### src/rtl/mem_ctrl.sv
// mem_ctrl: bridges the CPU single-cycle-strobe memory port to an asynchronous
// 16-bit SRAM, stretching each access by WAIT_STATES extra cycles.
module mem_ctrl #(
  parameter int unsigned WAIT_STATES = 2,
  parameter int unsigned ADDR_W      = 16
) (
  input  logic              clk,
  input  logic              rst,
  input  logic              ram_read,
  input  logic              ram_write,
  input  logic [15:0]       addr,
  input  logic [15:0]       wdata,
  output logic [15:0]       mem_data,
  output logic              mem_busy,
  output logic              mem_ready,
  output logic [ADDR_W-1:0] sram_addr,
  output logic [15:0]       sram_dout,
  output logic              sram_dq_oe,
  input  logic [15:0]       sram_din,
  output logic              sram_ce_n,
  output logic              sram_oe_n,
  output logic              sram_we_n
);

  localparam int unsigned DATA_W = 16;
  localparam int unsigned CNT_W  = 4;

  typedef enum logic [1:0] {
    IDLE   = 2'd0,
    SETUP  = 2'd1,
    ACCESS = 2'd2,
    DONE   = 2'd3
  } state_e;

  state_e              state_q, state_d;
  logic [CNT_W-1:0]    wcnt_q, wcnt_d;
  logic                is_wr_q, is_wr_d;
  logic [ADDR_W-1:0]   addr_q, addr_d;
  logic [DATA_W-1:0]   dout_q, dout_d;
  logic [DATA_W-1:0]   rdata_q, rdata_d;
  logic                busy_q, busy_d;
  logic                ready_q, ready_d;
  logic                ce_n_q, ce_n_d;
  logic                oe_n_q, oe_n_d;
  logic                we_n_q, we_n_d;
  logic                dq_oe_q, dq_oe_d;
  logic                active_d;

  // Next state, latches, and strobes decoded from the state being entered so
  // every output comes straight from a flop.
  always_comb begin
    state_d = state_q;
    wcnt_d  = wcnt_q;
    is_wr_d = is_wr_q;
    addr_d  = addr_q;
    dout_d  = dout_q;
    rdata_d = rdata_q;

    case (state_q)
      IDLE: begin
        if (ram_write || ram_read) begin
          addr_d  = addr[ADDR_W-1:0];
          dout_d  = wdata;
          is_wr_d = ram_write;
          state_d = SETUP;
        end
      end
      SETUP: begin
        wcnt_d  = CNT_W'(WAIT_STATES);
        state_d = ACCESS;
      end
      ACCESS: begin
        if (wcnt_q == '0) begin
          state_d = DONE;
          if (!is_wr_q) rdata_d = sram_din;
        end else begin
          wcnt_d = wcnt_q - CNT_W'(1);
        end
      end
      DONE:    state_d = IDLE;
      default: state_d = IDLE;
    endcase

    active_d = (state_d == SETUP) || (state_d == ACCESS);
    busy_d   = active_d;
    ready_d  = (state_d == DONE);
    ce_n_d   = !active_d;
    oe_n_d   = !((state_d == ACCESS) && !is_wr_d);
    we_n_d   = !((state_d == ACCESS) && is_wr_d);
    dq_oe_d  = active_d && is_wr_d;
  end

  always_ff @(posedge clk or negedge rst) begin
    if (!rst) begin
      state_q <= IDLE;
      wcnt_q  <= '0;
      is_wr_q <= 1'b0;
      addr_q  <= '0;
      dout_q  <= '0;
      rdata_q <= '0;
      busy_q  <= 1'b0;
      ready_q <= 1'b0;
      ce_n_q  <= 1'b1;
      oe_n_q  <= 1'b1;
      we_n_q  <= 1'b1;
      dq_oe_q <= 1'b0;
    end else begin
      state_q <= state_d;
      wcnt_q  <= wcnt_d;
      is_wr_q <= is_wr_d;
      addr_q  <= addr_d;
      dout_q  <= dout_d;
      rdata_q <= rdata_d;
      busy_q  <= busy_d;
      ready_q <= ready_d;
      ce_n_q  <= ce_n_d;
      oe_n_q  <= oe_n_d;
      we_n_q  <= we_n_d;
      dq_oe_q <= dq_oe_d;
    end
  end

  assign mem_data   = rdata_q;
  assign mem_busy   = busy_q;
  assign mem_ready  = ready_q;
  assign sram_addr  = addr_q;
  assign sram_dout  = dout_q;
  assign sram_dq_oe = dq_oe_q;
  assign sram_ce_n  = ce_n_q;
  assign sram_oe_n  = oe_n_q;
  assign sram_we_n  = we_n_q;

endmodule

### config.mk
export PLATFORM = asap7
export DESIGN_NAME = mem_ctrl
export DESIGN_NICKNAME = d
export VERILOG_FILES = /design/src/rtl/mem_ctrl.sv
export SDC_FILE = /design/constraint.sdc
export NUM_CORES = 1
export LEC_CHECK = 0
export ABC_CLOCK_PERIOD_IN_PS = 152
export BUFFER_PORTS_ARGS = -buffer_cell BUFx3_ASAP7_75t_R
export CELL_PAD_IN_SITES_DETAIL_PLACEMENT = 1
export CELL_PAD_IN_SITES_GLOBAL_PLACEMENT = 2
export CORE_MARGIN = 3
export CORE_UTILIZATION = 30
export CORNER = BC
export DETAILED_ROUTE_END_ITERATION = 16
export PLACE_DENSITY_LB_ADDON = 0.1
export SYNTH_ARGS = -nofsm -noshare
export SYNTH_HDL_FRONTEND = slang
export SYNTH_SLANG_ARGS = --single-unit
### constraint.sdc
# times in ps, capacitances in fF
create_clock -name clk -period 152 [get_ports clk]
set_input_delay 15.2 -clock clk [delete_from_list [all_inputs] [get_ports clk]]
set_output_delay 15.2 -clock clk [all_outputs]
set_load 3 [all_outputs]
After elaboration in Yosys (flattened, before gate mapping) --
Cells that the tools add are included. W data, S select, Z words.
Word-level totals: logic and storage cells 43, register bits after elaboration 61, output and inout bits 54
Cells by class: add/subtract/negate cells 1, reduce and logical (&&, ||, !) cells 15, eq/ne operators 7, muxes and demuxes 7, bitwise gates (word level) 1
Operator list (count):
- $eq A2 B2 Y1 const B | 4
- $pmux W2 S4 | 1
- $pmux W4 S2 | 1
- $eq A2 B1 Y1 const B | 2
- $logic_not A1 Y1 | 4
- $logic_not A4 Y1 | 1
- $mux W2 | 2
- $mux W4 | 1
- $reduce_and A2 Y1 | 2
- $sub A4 B1 Y4 const B | 1
- $logic_and A1 B1 Y1 | 3
- $reduce_and A3 Y1 | 1
- $logic_not A2 Y1 | 1
- $logic_or A1 B1 Y1 | 2
- $mux W1 | 2
- $ne A2 B2 Y1 const B | 1
- $reduce_bool A2 Y1 | 1
- $not A1 Y1 | 1

Depth between registers and ports, before layout --
Gate-level depths: netlist of run 1.
word-level depth 6, depth in mapped cells 6, mapped depth without buffers 4

Worst setup path before layout of run 1 --
Ideal clock, no wire load.
path kind reg-to-reg, start point register state_q[1], end point register ce_n_q, in the netlist sram_ce_n, path buffers 3, setup slack -9.6 ps, required time 137.4 ps, library setup time 14.6 ps, arrival time 147.0 ps, cell stages (with the launch flop) 7, clock period less this slack 161.6 ps, cell sequence DFFASRHQNx1 -> BUFx6f -> OA211x2 -> BUFx6f -> BUFx6f -> AOI21x1 -> AND2x4
Between the ends: cells in the longest elaborated chain, start to end 5
Ends and longest elaborated chain:
- from (decl) | line 35 | state_e state_q, state_d;
- from (signal assigned) | line 108 | state_q <= state_d;
- $eq A2 B2 Y1 (tied with other cells) | line 59 | case (state_q)
- $pmux W2 S4 * | line 59
- $eq A2 B1 Y1 / $eq A2 B2 Y1 (equally long branches) | line 84 | active_d = (state_d == SETUP) || (state_d == ACCESS);
- $logic_or A1 B1 Y1 * | line 84
- $logic_not A1 Y1 * | line 87 | ce_n_d = !active_d;
- via ce_n_d | line 43 | logic ce_n_q, ce_n_d;
- to (signal assigned) | line 116 | ce_n_q <= ce_n_d;
- to (decl) | line 43
The timed path passes the listed nets; every way through them passes the cells marked *. A chain may end at the register's enable or synchronous reset.

Worst setup path after layout of run 1 --
start point register state_q[0], end point register rdata_q[9], in the netlist mem_data[9]
Between the ends: cells in the longest elaborated chain, start to end 2
Ends and longest elaborated chain:
- $eq A2 B2 Y1 | line 59
- $reduce_and A3 Y1 (no source line)
- to (signal assigned) | line 113 | rdata_q <= rdata_d;
- to (decl) | line 40 | logic [DATA_W-1:0] rdata_q, rdata_d;
Every way passes these cells.

==> flow_metrics.py, run 1 <==
metrics = {
    "placement": {
        "port_buffers": 105,
        "post-place-cells": 532,
        "dp_hpwl_um": 941,
        "finalWeightedCongestion": 0.507,
    },
    "sta": {
        "rsz0062_at_grt": "true",
        "clock_skew_ps": 2.67,
        "min_period_over_period_pct": 104,
        "tns_ps": -87.5,
        "fin_crit_ps": 159,
        "fmax_ghz": 6.30,
        "finalHoldViolations": 0,
        "setup_viol": 16,
        "relSlewSlack_pct": 68.5,
        "slew_violations": 0,
        "worst_pin_slew_ps": 101,
        "setup_slack_ps": -6.65,
    },
    "routing": {
        "ant_nets": 0,
        "avgRoutedWirePerCell_um": 2.09,
        "route.detailed.drc": 0,
        "vias": 3336,
        "vias_per_cell": 5.66,
        "firstDrtPassIters": 4,
        "wirelength_mm": 1.23,
        "drtIter0Drc": 61,
    },
    "cts": {
        "cts.sink_count": 61,
        "cts.clk_slew.worst_paths_ps": 16,
        "cts_root_buf": "BUFx4",
        "clk_path_buf_depth": 2,
        "clk_latency_ps": 46,
        "cts_buffers": 9,
        "cts_tree": "done",
        "htree_levels": 3,
    },
    "final_layout": {
        "nets": 552,
        "fillerInstances": 915,
        "areaGrowthSynthToFinish_pct": 49.7,
        "antenna_cells": 0,
        "layout-drive-gt1-share_pct": 55.2,
        "fin_cells": 589,
    },
    "setup_path": {
        "crit_path_end_kind": "flip-flop",
        "reg2reg_depth": 5,
        "startpoint_type": "flip-flop",
        "required_ps": 184,
        "regToRegSetupSlack_ps": -7,
        "worstReg2RegEnd": "mem_data[9]",
        "critPathKind": "reg2reg",
        "arrival_ps": 191,
        "reg2reg_from": "state_q[0]",
        "crit_fanout": 8,
    },
    "floorplan": {
        "start_util_pct": 31.2,
        "fp.dieH_um": 17.7,
        "floorplan.die_area_um2": 314,
        "placementRows": 42,
        "core-area_um2": 132,
        "pin_count": 106,
        "die_w_um": 17.7,
    },
    "worst_hold_path": {
        "holdPathStages": 3,
        "hold_start": "sram_din[4]",
        "hold_class": "in2reg",
        "hold_end": "mem_data[4]",
    },
    "synth": {
        "syn_inst": 275,
        "avgSynthCellArea_um2": 0.150,
        "yosys_warnings": 1,
        "ys_ff_latch": 61,
        "synth_seq_area_share_pct": 56.0,
        "yosys.cell_types.count": 29,
        "netlist_area_um2": 41.3,
    },
    "power": {
        "powerDensity_nw_per_um2": 60600,
        "p_leak_nw": 32.0,
        "peakVddDrop_v": 0.0128,
    },
    "status": {
        "outcome": "finished with violations",
        "violations": "setup timing",
    },
    "global_routing": {
        "gr-usage-all-layers_pct": 4.75,
        "grt_pass1_vias": 3311,
        "grt_overflow": 0,
        "grt_max_degree": 28,
        "grt_first_pass_wirelength_mm": 1.84,
    },
    "job": {
        "maxCapViolations": 0,
    },
}
[Yosys cell counts]
| cell | number | area share (%) |
|---|---|---|
| INVx1 | 61 | 6.5 |
| AND4x2 | 1 | 0.28 |
| OR2x2 | 3 | 0.64 |
| AO22x1 | 1 | 0.32 |
| AO21x1 | 7 | 1.5 |
| NAND2x1 | 7 | 1.5 |
| AND5x1 | 1 | 0.28 |
| AOI221x1 | 1 | 0.49 |
| NAND3x1 | 1 | 0.39 |
| OA21x2 | 17 | 4.2 |
| AND4x1 | 2 | 0.49 |
| AO221x1 | 1 | 0.35 |
| AND3x1 | 4 | 0.85 |
| AO21x2 | 28 | 6.9 |
| DFFASRHQNx1 | 61 | 56 |
| AND2x2 | 32 | 6.8 |
| AND2x4 | 1 | 0.35 |
| OA211x2 | 2 | 0.56 |
| BUFx6f | 7 | 2.5 |
| OR4x1 | 1 | 0.25 |
| BUFx2 | 6 | 1.1 |
| BUFx3 | 6 | 1.3 |
| OR5x1 | 16 | 4.5 |
| XOR2x2 | 1 | 0.39 |
| OR3x1 | 1 | 0.21 |
| OA22x2 | 1 | 0.35 |
| TIEHIx1 | 1 | 0.11 |
| AOI21x1 | 3 | 0.85 |
| INVx3 | 1 | 0.18 |
[worst max path at each step]
stage	slack, ps	end	start	cells after the start
after global placement	-8	mem_data[7]	state_q[0]	4
after floorplan	-8	sram_ce_n	state_q[1]	6
after global routing	-11	mem_data[13]	state_q[0]	5
after detailed placement	-9	mem_data[7]	state_q[0]	4
after CTS	-4	mem_data[7]	state_q[0]	5
final	-7	mem_data[9]	state_q[0]	5
[cell type report]
cell class	count	area (um2)	area share, %
multi-input cells	132	13.4	21.7
repair buffers	173	15.4	25.0
clock inverters	2	0.146	0.236
well taps	84	2.45	3.96
tie cells	61	2.67	4.32
flip-flops and latches	61	23.1	37.4
clock buffers	14	1.81	2.92
inverters	62	2.77	4.48
[per-stage QoR]
step	setup slack [ps]	util [%]	area (um2)	hold slack, ps	power (mW)
floorplan	-8.23	-	44.1	-10.6	2.53
global placement	-7.69	42.8	56.6	25.4	3.21
detailed placement	-9.25	42.8	56.6	24.0	3.22
CTS	-4.13	46.5	61.5	0.328	3.78
global route	-11.0	46.7	61.8	1.06	3.90
finish	-6.65	46.7	61.8	4.34	3.75
[repair_timing]
item | CTS | global route
gates resized for setup | 1 | 6
hold buffers | 38 | 1
setup buffers | 1 | 0
setup endpoints to repair | 17 | 21
cloned | 0 | 1
pin swaps | 2 | 2
hold endpoints to repair | 64 | 2
[logic make-up (layout without fill, tap and decap cells)]
logic type                after synthesis  count (layout)  share of synthesized area [%]
buffers and inverters                  81             251                           11.4
and+or+nand+nor                        70              70                           16.5
AOI/OAI and AO/OA                      61              61                           15.5
DFF                                    61              61                           56.0
other                                   1              61                          0.106
xor gates and xnor gates                1               1                          0.388
[flip-flops by register name, indices dropped and copies added, names as in the netlist]
| register | cells |
|---|---|
| mem_busy | 1 |
| sram_oe_n | 1 |
| state_q | 2 |
| sram_dq_oe | 1 |
| wcnt_q | 4 |
| mem_data | 16 |
| sram_dout | 16 |
| is_wr_q | 1 |
| sram_addr | 16 |
| mem_ready | 1 |
| sram_we_n | 1 |
| sram_ce_n | 1 |
[critical path, cell delays in order, from the launching register on]
cell and delay, ps:
DFFASRHQNx1 42, BUFx3 18, AND3x1 18, AND4x2 30
BUFx4f 19, OA21x2 16
[metal layers]
layer,global-route usage [%],wire length [um],vias to the layer above
M1,-,-,1269
M4,2.44,113,81
M5,3.25,108,0
M6,0,0,0
M3,8.64,549,168
M2,9.16,458,1818
M7,0,0,-
[report_power, final]
part / internal, mW / switching (mW)
combinational: 1.09 / 1.01
sequential: 1.03 / 0.0932
clock: 0.302 / 0.222
[cell usage in the layout, fill, tap and decap left out, types with 2 or more instances in the layout]
cell type and n:
BUFx3 120, DFFASRHQNx1 61, TIEHIx1 61, INVx1 59, BUFx2 40, AND2x2 32, AO21x2 28, OA21x2 17
OR5x1 16, BUFx6f 11, BUFx4 9, NAND2x1 7, AO21x1 7, AND3x1 4, OR2x2 3, AOI21x1 3
INVx3 3, OA211x2 2, INVx2 2, AND4x1 2, BUFx8 2, BUFx12 2, BUFx4f 2
(Power assumes the default switching activity.)
==> run 2, diff against run 1 <==
- PLACE_DENSITY_LB_ADDON: 0.1 -> 0.08
==> run 2 against run 1 <==
Against the previous run:
- the flow still finishes with violations (setup timing)
- die area unchanged
- final area decreased by 0.17%
- largest cell class unchanged
- sequential share of layout area increased by 0.062 points
- maximum frequency increased by 3.8%
- count of clock-buffer cells in the layout increased by 1
- global-route usage increased by 0.14 points
- first-iteration DRC count increased by 8.2%
- total power decreased by 0.72%
- cell count decreased by 0.17%
- utilization decreased by 0.077 points
==> flow_metrics.py, run 2 (synthesized netlist as in run 1, its figures left out) <==
metrics = {
    "status": {
        "outcome": "finished with violations",
        "violations": "setup timing",
    },
    "sta": {
        "rsz0062_at_grt": "true",
        "worst_pin_slew_ps": 78.1,
        "setup_slack_ps": -0.832,
        "slew_violations": 0,
        "fmax_ghz": 6.54,
        "finalHoldViolations": 0,
        "relSlewSlack_pct": 75.6,
        "setup_viol": 7,
        "min_period_over_period_pct": 101,
        "clock_skew_ps": 2.72,
        "fin_crit_ps": 153,
    },
    "setup_path": {
        "worstReg2RegEnd": "mem_data[6]",
        "arrival_ps": 185,
        "crit_fanout": 8,
        "crit_path_end_kind": "flip-flop",
        "reg2reg_from": "is_wr_q",
        "regToRegSetupSlack_ps": -0.8,
        "critPathKind": "reg2reg",
        "endpoint": "mem_data[6]",
        "startpoint_type": "flip-flop",
        "required_ps": 184,
        "critPathLaunch": "is_wr_q",
        "reg2reg_depth": 4,
    },
    "final_layout": {
        "final_cell_mix": "BUFx3 (122), DFFASRHQNx1 (61), TIEHIx1 (61), INVx1 (59), BUFx2 (40)",
        "utilization_pct": 46.7,
        "areaGrowthSynthToFinish_pct": 49.5,
        "layout-drive-gt1-share_pct": 55.4,
        "layout_commonest_cell": "BUFx3",
        "nets": 552,
        "final_cell_area_um2": 61.7,
        "antenna_cells": 0,
    },
    "routing": {
        "drtIter0Drc": 66,
        "vias_per_cell": 5.60,
        "vias": 3292,
        "route.detailed.drc": 0,
        "wirelength_mm": 1.26,
        "avgRoutedWirePerCell_um": 2.14,
        "ant_nets": 0,
        "firstDrtPassIters": 4,
    },
    "power": {
        "p_switching_mw": 1.32,
        "p_comb_share_pct": 56.6,
        "p_int_mw": 2.40,
        "power_frac_clock_pct": 13.2,
        "swShare_pct": 35.5,
        "powerDensity_nw_per_um2": 60300,
        "p_leak_nw": 32.0,
        "seqPwrFrac_pct": 30.2,
        "peakVddDrop_v": 0.0143,
    },
    "placement": {
        "finalWeightedCongestion": 0.504,
        "place_area_um2": 56.4,
        "dp_hpwl_um": 964,
        "port_buffers": 105,
    },
    "cts": {
        "clk_path_buf_depth": 2,
        "clk_latency_ps": 46,
        "cts.clk_slew.worst_paths_ps": 15,
        "cts.sink_count": 61,
        "htree_levels": 3,
        "cts_tree": "done",
        "cts_buffers": 9,
        "cts_root_buf": "BUFx4",
    },
    "global_routing": {
        "grt_first_pass_wirelength_mm": 1.88,
        "grt_max_degree": 23,
        "gr-usage-all-layers_pct": 4.89,
        "grt_pass1_vias": 3284,
        "grt_overflow": 0,
    },
    "job": {
        "maxCapViolations": 0,
    },
    "floorplan": {
        "fp.dieH_um": 17.7,
        "core-area_um2": 132,
        "die_w_um": 17.7,
        "start_util_pct": 31.2,
        "pin_count": 106,
        "placementRows": 42,
        "floorplan.die_area_um2": 314,
    },
    "worst_hold_path": {
        "hold_class": "in2async",
    },
}
run 2: critical path, cell delays in order, from the launching register on:
cell         delay, ps
DFFASRHQNx1         53
AND3x1              21
AND4x2              30
BUFx6f              16
OA21x2              16
run 2: worst min path at each step:
stage          start            end  slack, ps  cells past startpoint
4_1_cts          rst   sram_dout[9]          1                      4
5_1_grt          rst  sram_dout[12]          1                      4
3_3_place_gp     rst  sram_dout[15]         24                      1
2_1_floorplan    rst      sram_ce_n        -11                      0
6_report         rst  sram_dout[11]          2                      4
3_5_place_dp     rst  sram_dout[15]         23                      1
run 2: through the flow:
stage               hold WS [ps]  TNS, ps  power, mW  std cells  worst slack [ps]
floorplan                  -10.6     -130       2.53        335             -8.23
global placement            23.6    -4.88       3.19        533            -0.657
detailed placement          23.1    -3.34       3.19        533            -0.596
CTS                         1.07   -0.116       3.73        586            -0.116
global route                1.21    -81.8       3.89        588             -3.88
finish                      1.68    -3.06       3.72        588            -0.832
run 2: repair_timing:
action	CTS	global route
gates resized for setup	3	15
pin swaps	2	3
endpoints found under the hold margin	63	0
gates cloned	0	2
hold buffers	37	0
setup buffers	1	0
endpoints found under the setup margin	19	53
run 2: routing by layer:
metal	routed length, um	GRT usage, %	vias to the layer above
M7	0	0	-
M6	0	0	0
M5	128	3.61	0
M4	127	2.84	88
M3	565	8.71	178
M2	434	9.15	1759
M1	-	-	1267
run 2: layout make-up:
type,instances,area [um2]
inverters,62,2.77
fillers,917,70.6
flip-flops and latches,61,23.1
tie cells,61,2.67
clock buffers,15,1.78
repair buffers,173,15.3
multi-input cells,132,13.6
well taps,84,2.45
run 2: power by group through the flow:
stage	clock network (mW)	registers, mW	logic, mW
floorplan	0	1.12	1.41
global placement	0	1.14	2.05
detailed placement	0	1.14	2.06
CTS	0.505	1.12	2.10
global route	0.523	1.14	2.23
finish	0.492	1.12	2.10
==> run 3, diff against run 2 <==
--- a/constraint.sdc
+++ b/constraint.sdc
@@ -4,2 +4,2 @@
 set_output_delay 15.2 -clock clk [all_outputs]
-set_load 3 [all_outputs]
+set_load 0.5 [all_outputs]
==> run 3 against run 2 <==
Against the previous run:
- the run still ends with setup timing unresolved
- count of clock-buffer cells in the layout is the same
- sequential cell count is the same
- sequential power is essentially flat
- setup slack lost 5.7 ps
- final area grew 1.4%
- utilization grew 0.66 points
- critical path type unchanged
- clock skew shrank 0.086 ps
==> flow_metrics.py, run 3 (synthesized netlist as in run 1, its figures left out) <==
metrics = {
    "sta": {
        "finalHoldViolations": 0,
        "hold_slack_ps": 3.03,
        "slew_violations": 0,
        "tns_ps": -97.0,
        "rsz0062_at_grt": "true",
        "min_period_over_period_pct": 104,
        "fmax_ghz": 6.31,
        "relSlewSlack_pct": 74.3,
        "setup_slack_ps": -6.49,
        "fin_crit_ps": 158,
        "clock_skew_ps": 2.63,
        "worst_pin_slew_ps": 82.2,
        "setup_viol": 21,
    },
    "global_routing": {
        "grt_max_degree": 24,
        "grt_overflow": 0,
        "grt_first_pass_wirelength_mm": 1.88,
        "grt_pass1_vias": 3258,
        "gr-usage-all-layers_pct": 4.85,
    },
    "cts": {
        "cts.clk_slew.worst_paths_ps": 15,
        "cts_root_buf": "BUFx4",
        "clk_path_buf_depth": 2,
        "clk_latency_ps": 46,
        "cts_buffers": 9,
        "cts_tree": "done",
        "cts.sink_count": 61,
        "htree_levels": 3,
    },
    "power": {
        "p_leak_nw": 32.8,
        "swShare_pct": 30.4,
        "p_comb_share_pct": 52.9,
        "seqPwrFrac_pct": 31.0,
        "p_switching_mw": 1.10,
        "peakVddDrop_v": 0.0126,
        "p_int_mw": 2.51,
        "powerDensity_nw_per_um2": 57700,
        "power_frac_clock_pct": 16.1,
    },
    "final_layout": {
        "register_area_um2": 23.1,
        "utilization_pct": 47.3,
        "fin_cells": 594,
        "layout_commonest_cell": "BUFx3",
        "areaGrowthSynthToFinish_pct": 51.6,
        "antenna_cells": 0,
        "nets": 557,
        "fillerInstances": 941,
        "layout-drive-gt1-share_pct": 55.7,
        "multiInputGateArea_um2": 13.4,
        "final_cell_mix": "BUFx3 (126), DFFASRHQNx1 (61), TIEHIx1 (61), INVx1 (59), BUFx2 (40)",
    },
    "setup_path": {
        "cpMostUsedCell": "BUFx6f",
        "cp_num_buf_inv": 2,
        "startpoint_type": "flip-flop",
        "required_ps": 185,
        "crit_path_end_kind": "flip-flop",
        "worstPathCellList": "BUFx6f > AND3x1 > AND4x2 > BUFx6f > OA21x2",
        "critPathKind": "reg2reg",
        "worst_path_largest_cell_delay_ps": 46,
        "crit_fanout": 10,
        "crit_slowest_cell": "DFFASRHQNx1",
        "arrival_ps": 191,
        "crit_family": "simple AND/OR/NAND/NOR gates",
    },
    "routing": {
        "route.detailed.drc": 0,
        "wl_m4_um": 122,
        "m2_length_um": 452,
        "vias_per_cell": 5.63,
        "vias": 3343,
        "avgRoutedWirePerCell_um": 2.10,
        "drtIter0Drc": 80,
        "wirelength_mm": 1.25,
        "dr_wl_m3_um": 562,
        "firstDrtPassIters": 4,
        "ant_nets": 0,
    },
    "floorplan": {
        "floorplan.die_area_um2": 314,
        "placementRows": 42,
        "fp.dieH_um": 17.7,
        "pin_count": 106,
        "start_util_pct": 31.2,
        "core-area_um2": 132,
        "die_w_um": 17.7,
    },
    "worst_hold_path": {
        "hold_class": "in2async",
    },
    "placement": {
        "port_buffers": 105,
        "dp_hpwl_um": 945,
        "dpl_worst_slack_ps": -13.2,
        "finalWeightedCongestion": 0.509,
        "post-place-cells": 532,
    },
    "status": {
        "violations": "setup timing",
        "outcome": "finished with violations",
    },
    "job": {
        "maxCapViolations": 0,
    },
}
[run 3: repair_timing]
action | CTS | global route
gates cloned | 0 | 2
endpoints found under the hold margin | 60 | 0
resized for setup | 2 | 10
hold buffers | 38 | 0
setup buffers | 5 | 2
setup endpoints to repair | 17 | 38
pin swaps | 2 | 20
[run 3: worst paths after layout]
path | from | endpoint | slack [ps] | depth (start not counted)
worst max-delay path | state_q[0] | mem_data[4] | -6 | 5
worst min-delay path | rst | sram_ce_n | 3 | 4
worst max register to register | state_q[0] | mem_data[4] | -6 | 5
worst min register to register | sram_dout[1] | sram_dout[1] | 48 | 2
max in group asynchronous | rst | sram_dq_oe | 95 | 5
min in group clk | wdata[1] | sram_dout[1] | 4 | 4
[run 3: power groups by stage]
stage	Sequential [mW]	Clock, mW	Combinational [mW]
after floorplan	1.12	0	1.17
after global placement	1.14	0	1.81
after detailed placement	1.14	0	1.82
after CTS	1.12	0.593	1.90
after global routing	1.13	0.613	2.03
final	1.12	0.581	1.91
[run 3: area by class of cell]
cell class	count	share of cell area, %
Clock buffer	15	3.35
Clock inverter	1	0.116
Inverter	62	4.43
Multi-Input combinational cell	132	21.4
Sequential cell	61	36.9
Tap cell	84	3.91
Tie cell	61	4.26
Timing Repair Buffer	178	25.6
[run 3: stage by stage]
step,power (mW),cell area (um2)
floorplan,2.29,44.1
global placement,2.95,56.4
detailed placement,2.96,56.4
CTS,3.62,62.0
global route,3.78,62.6
finish,3.61,62.6
[run 3: worst min-delay path: stages]
cell and delay, ps:
BUFx2 10, BUFx2 11, BUFx2 12, BUFx3 16
[run 3: routing by layer]
metal | up-vias | share of wire [%] | global-route usage, %
M1 | 1279 | - | -
M2 | 1805 | 36 | 9.17
M3 | 175 | 45 | 8.92
M4 | 84 | 9.8 | 2.71
M5 | 0 | 8.8 | 3.15
M6 | 0 | 0 | 0
M7 | - | 0 | 0
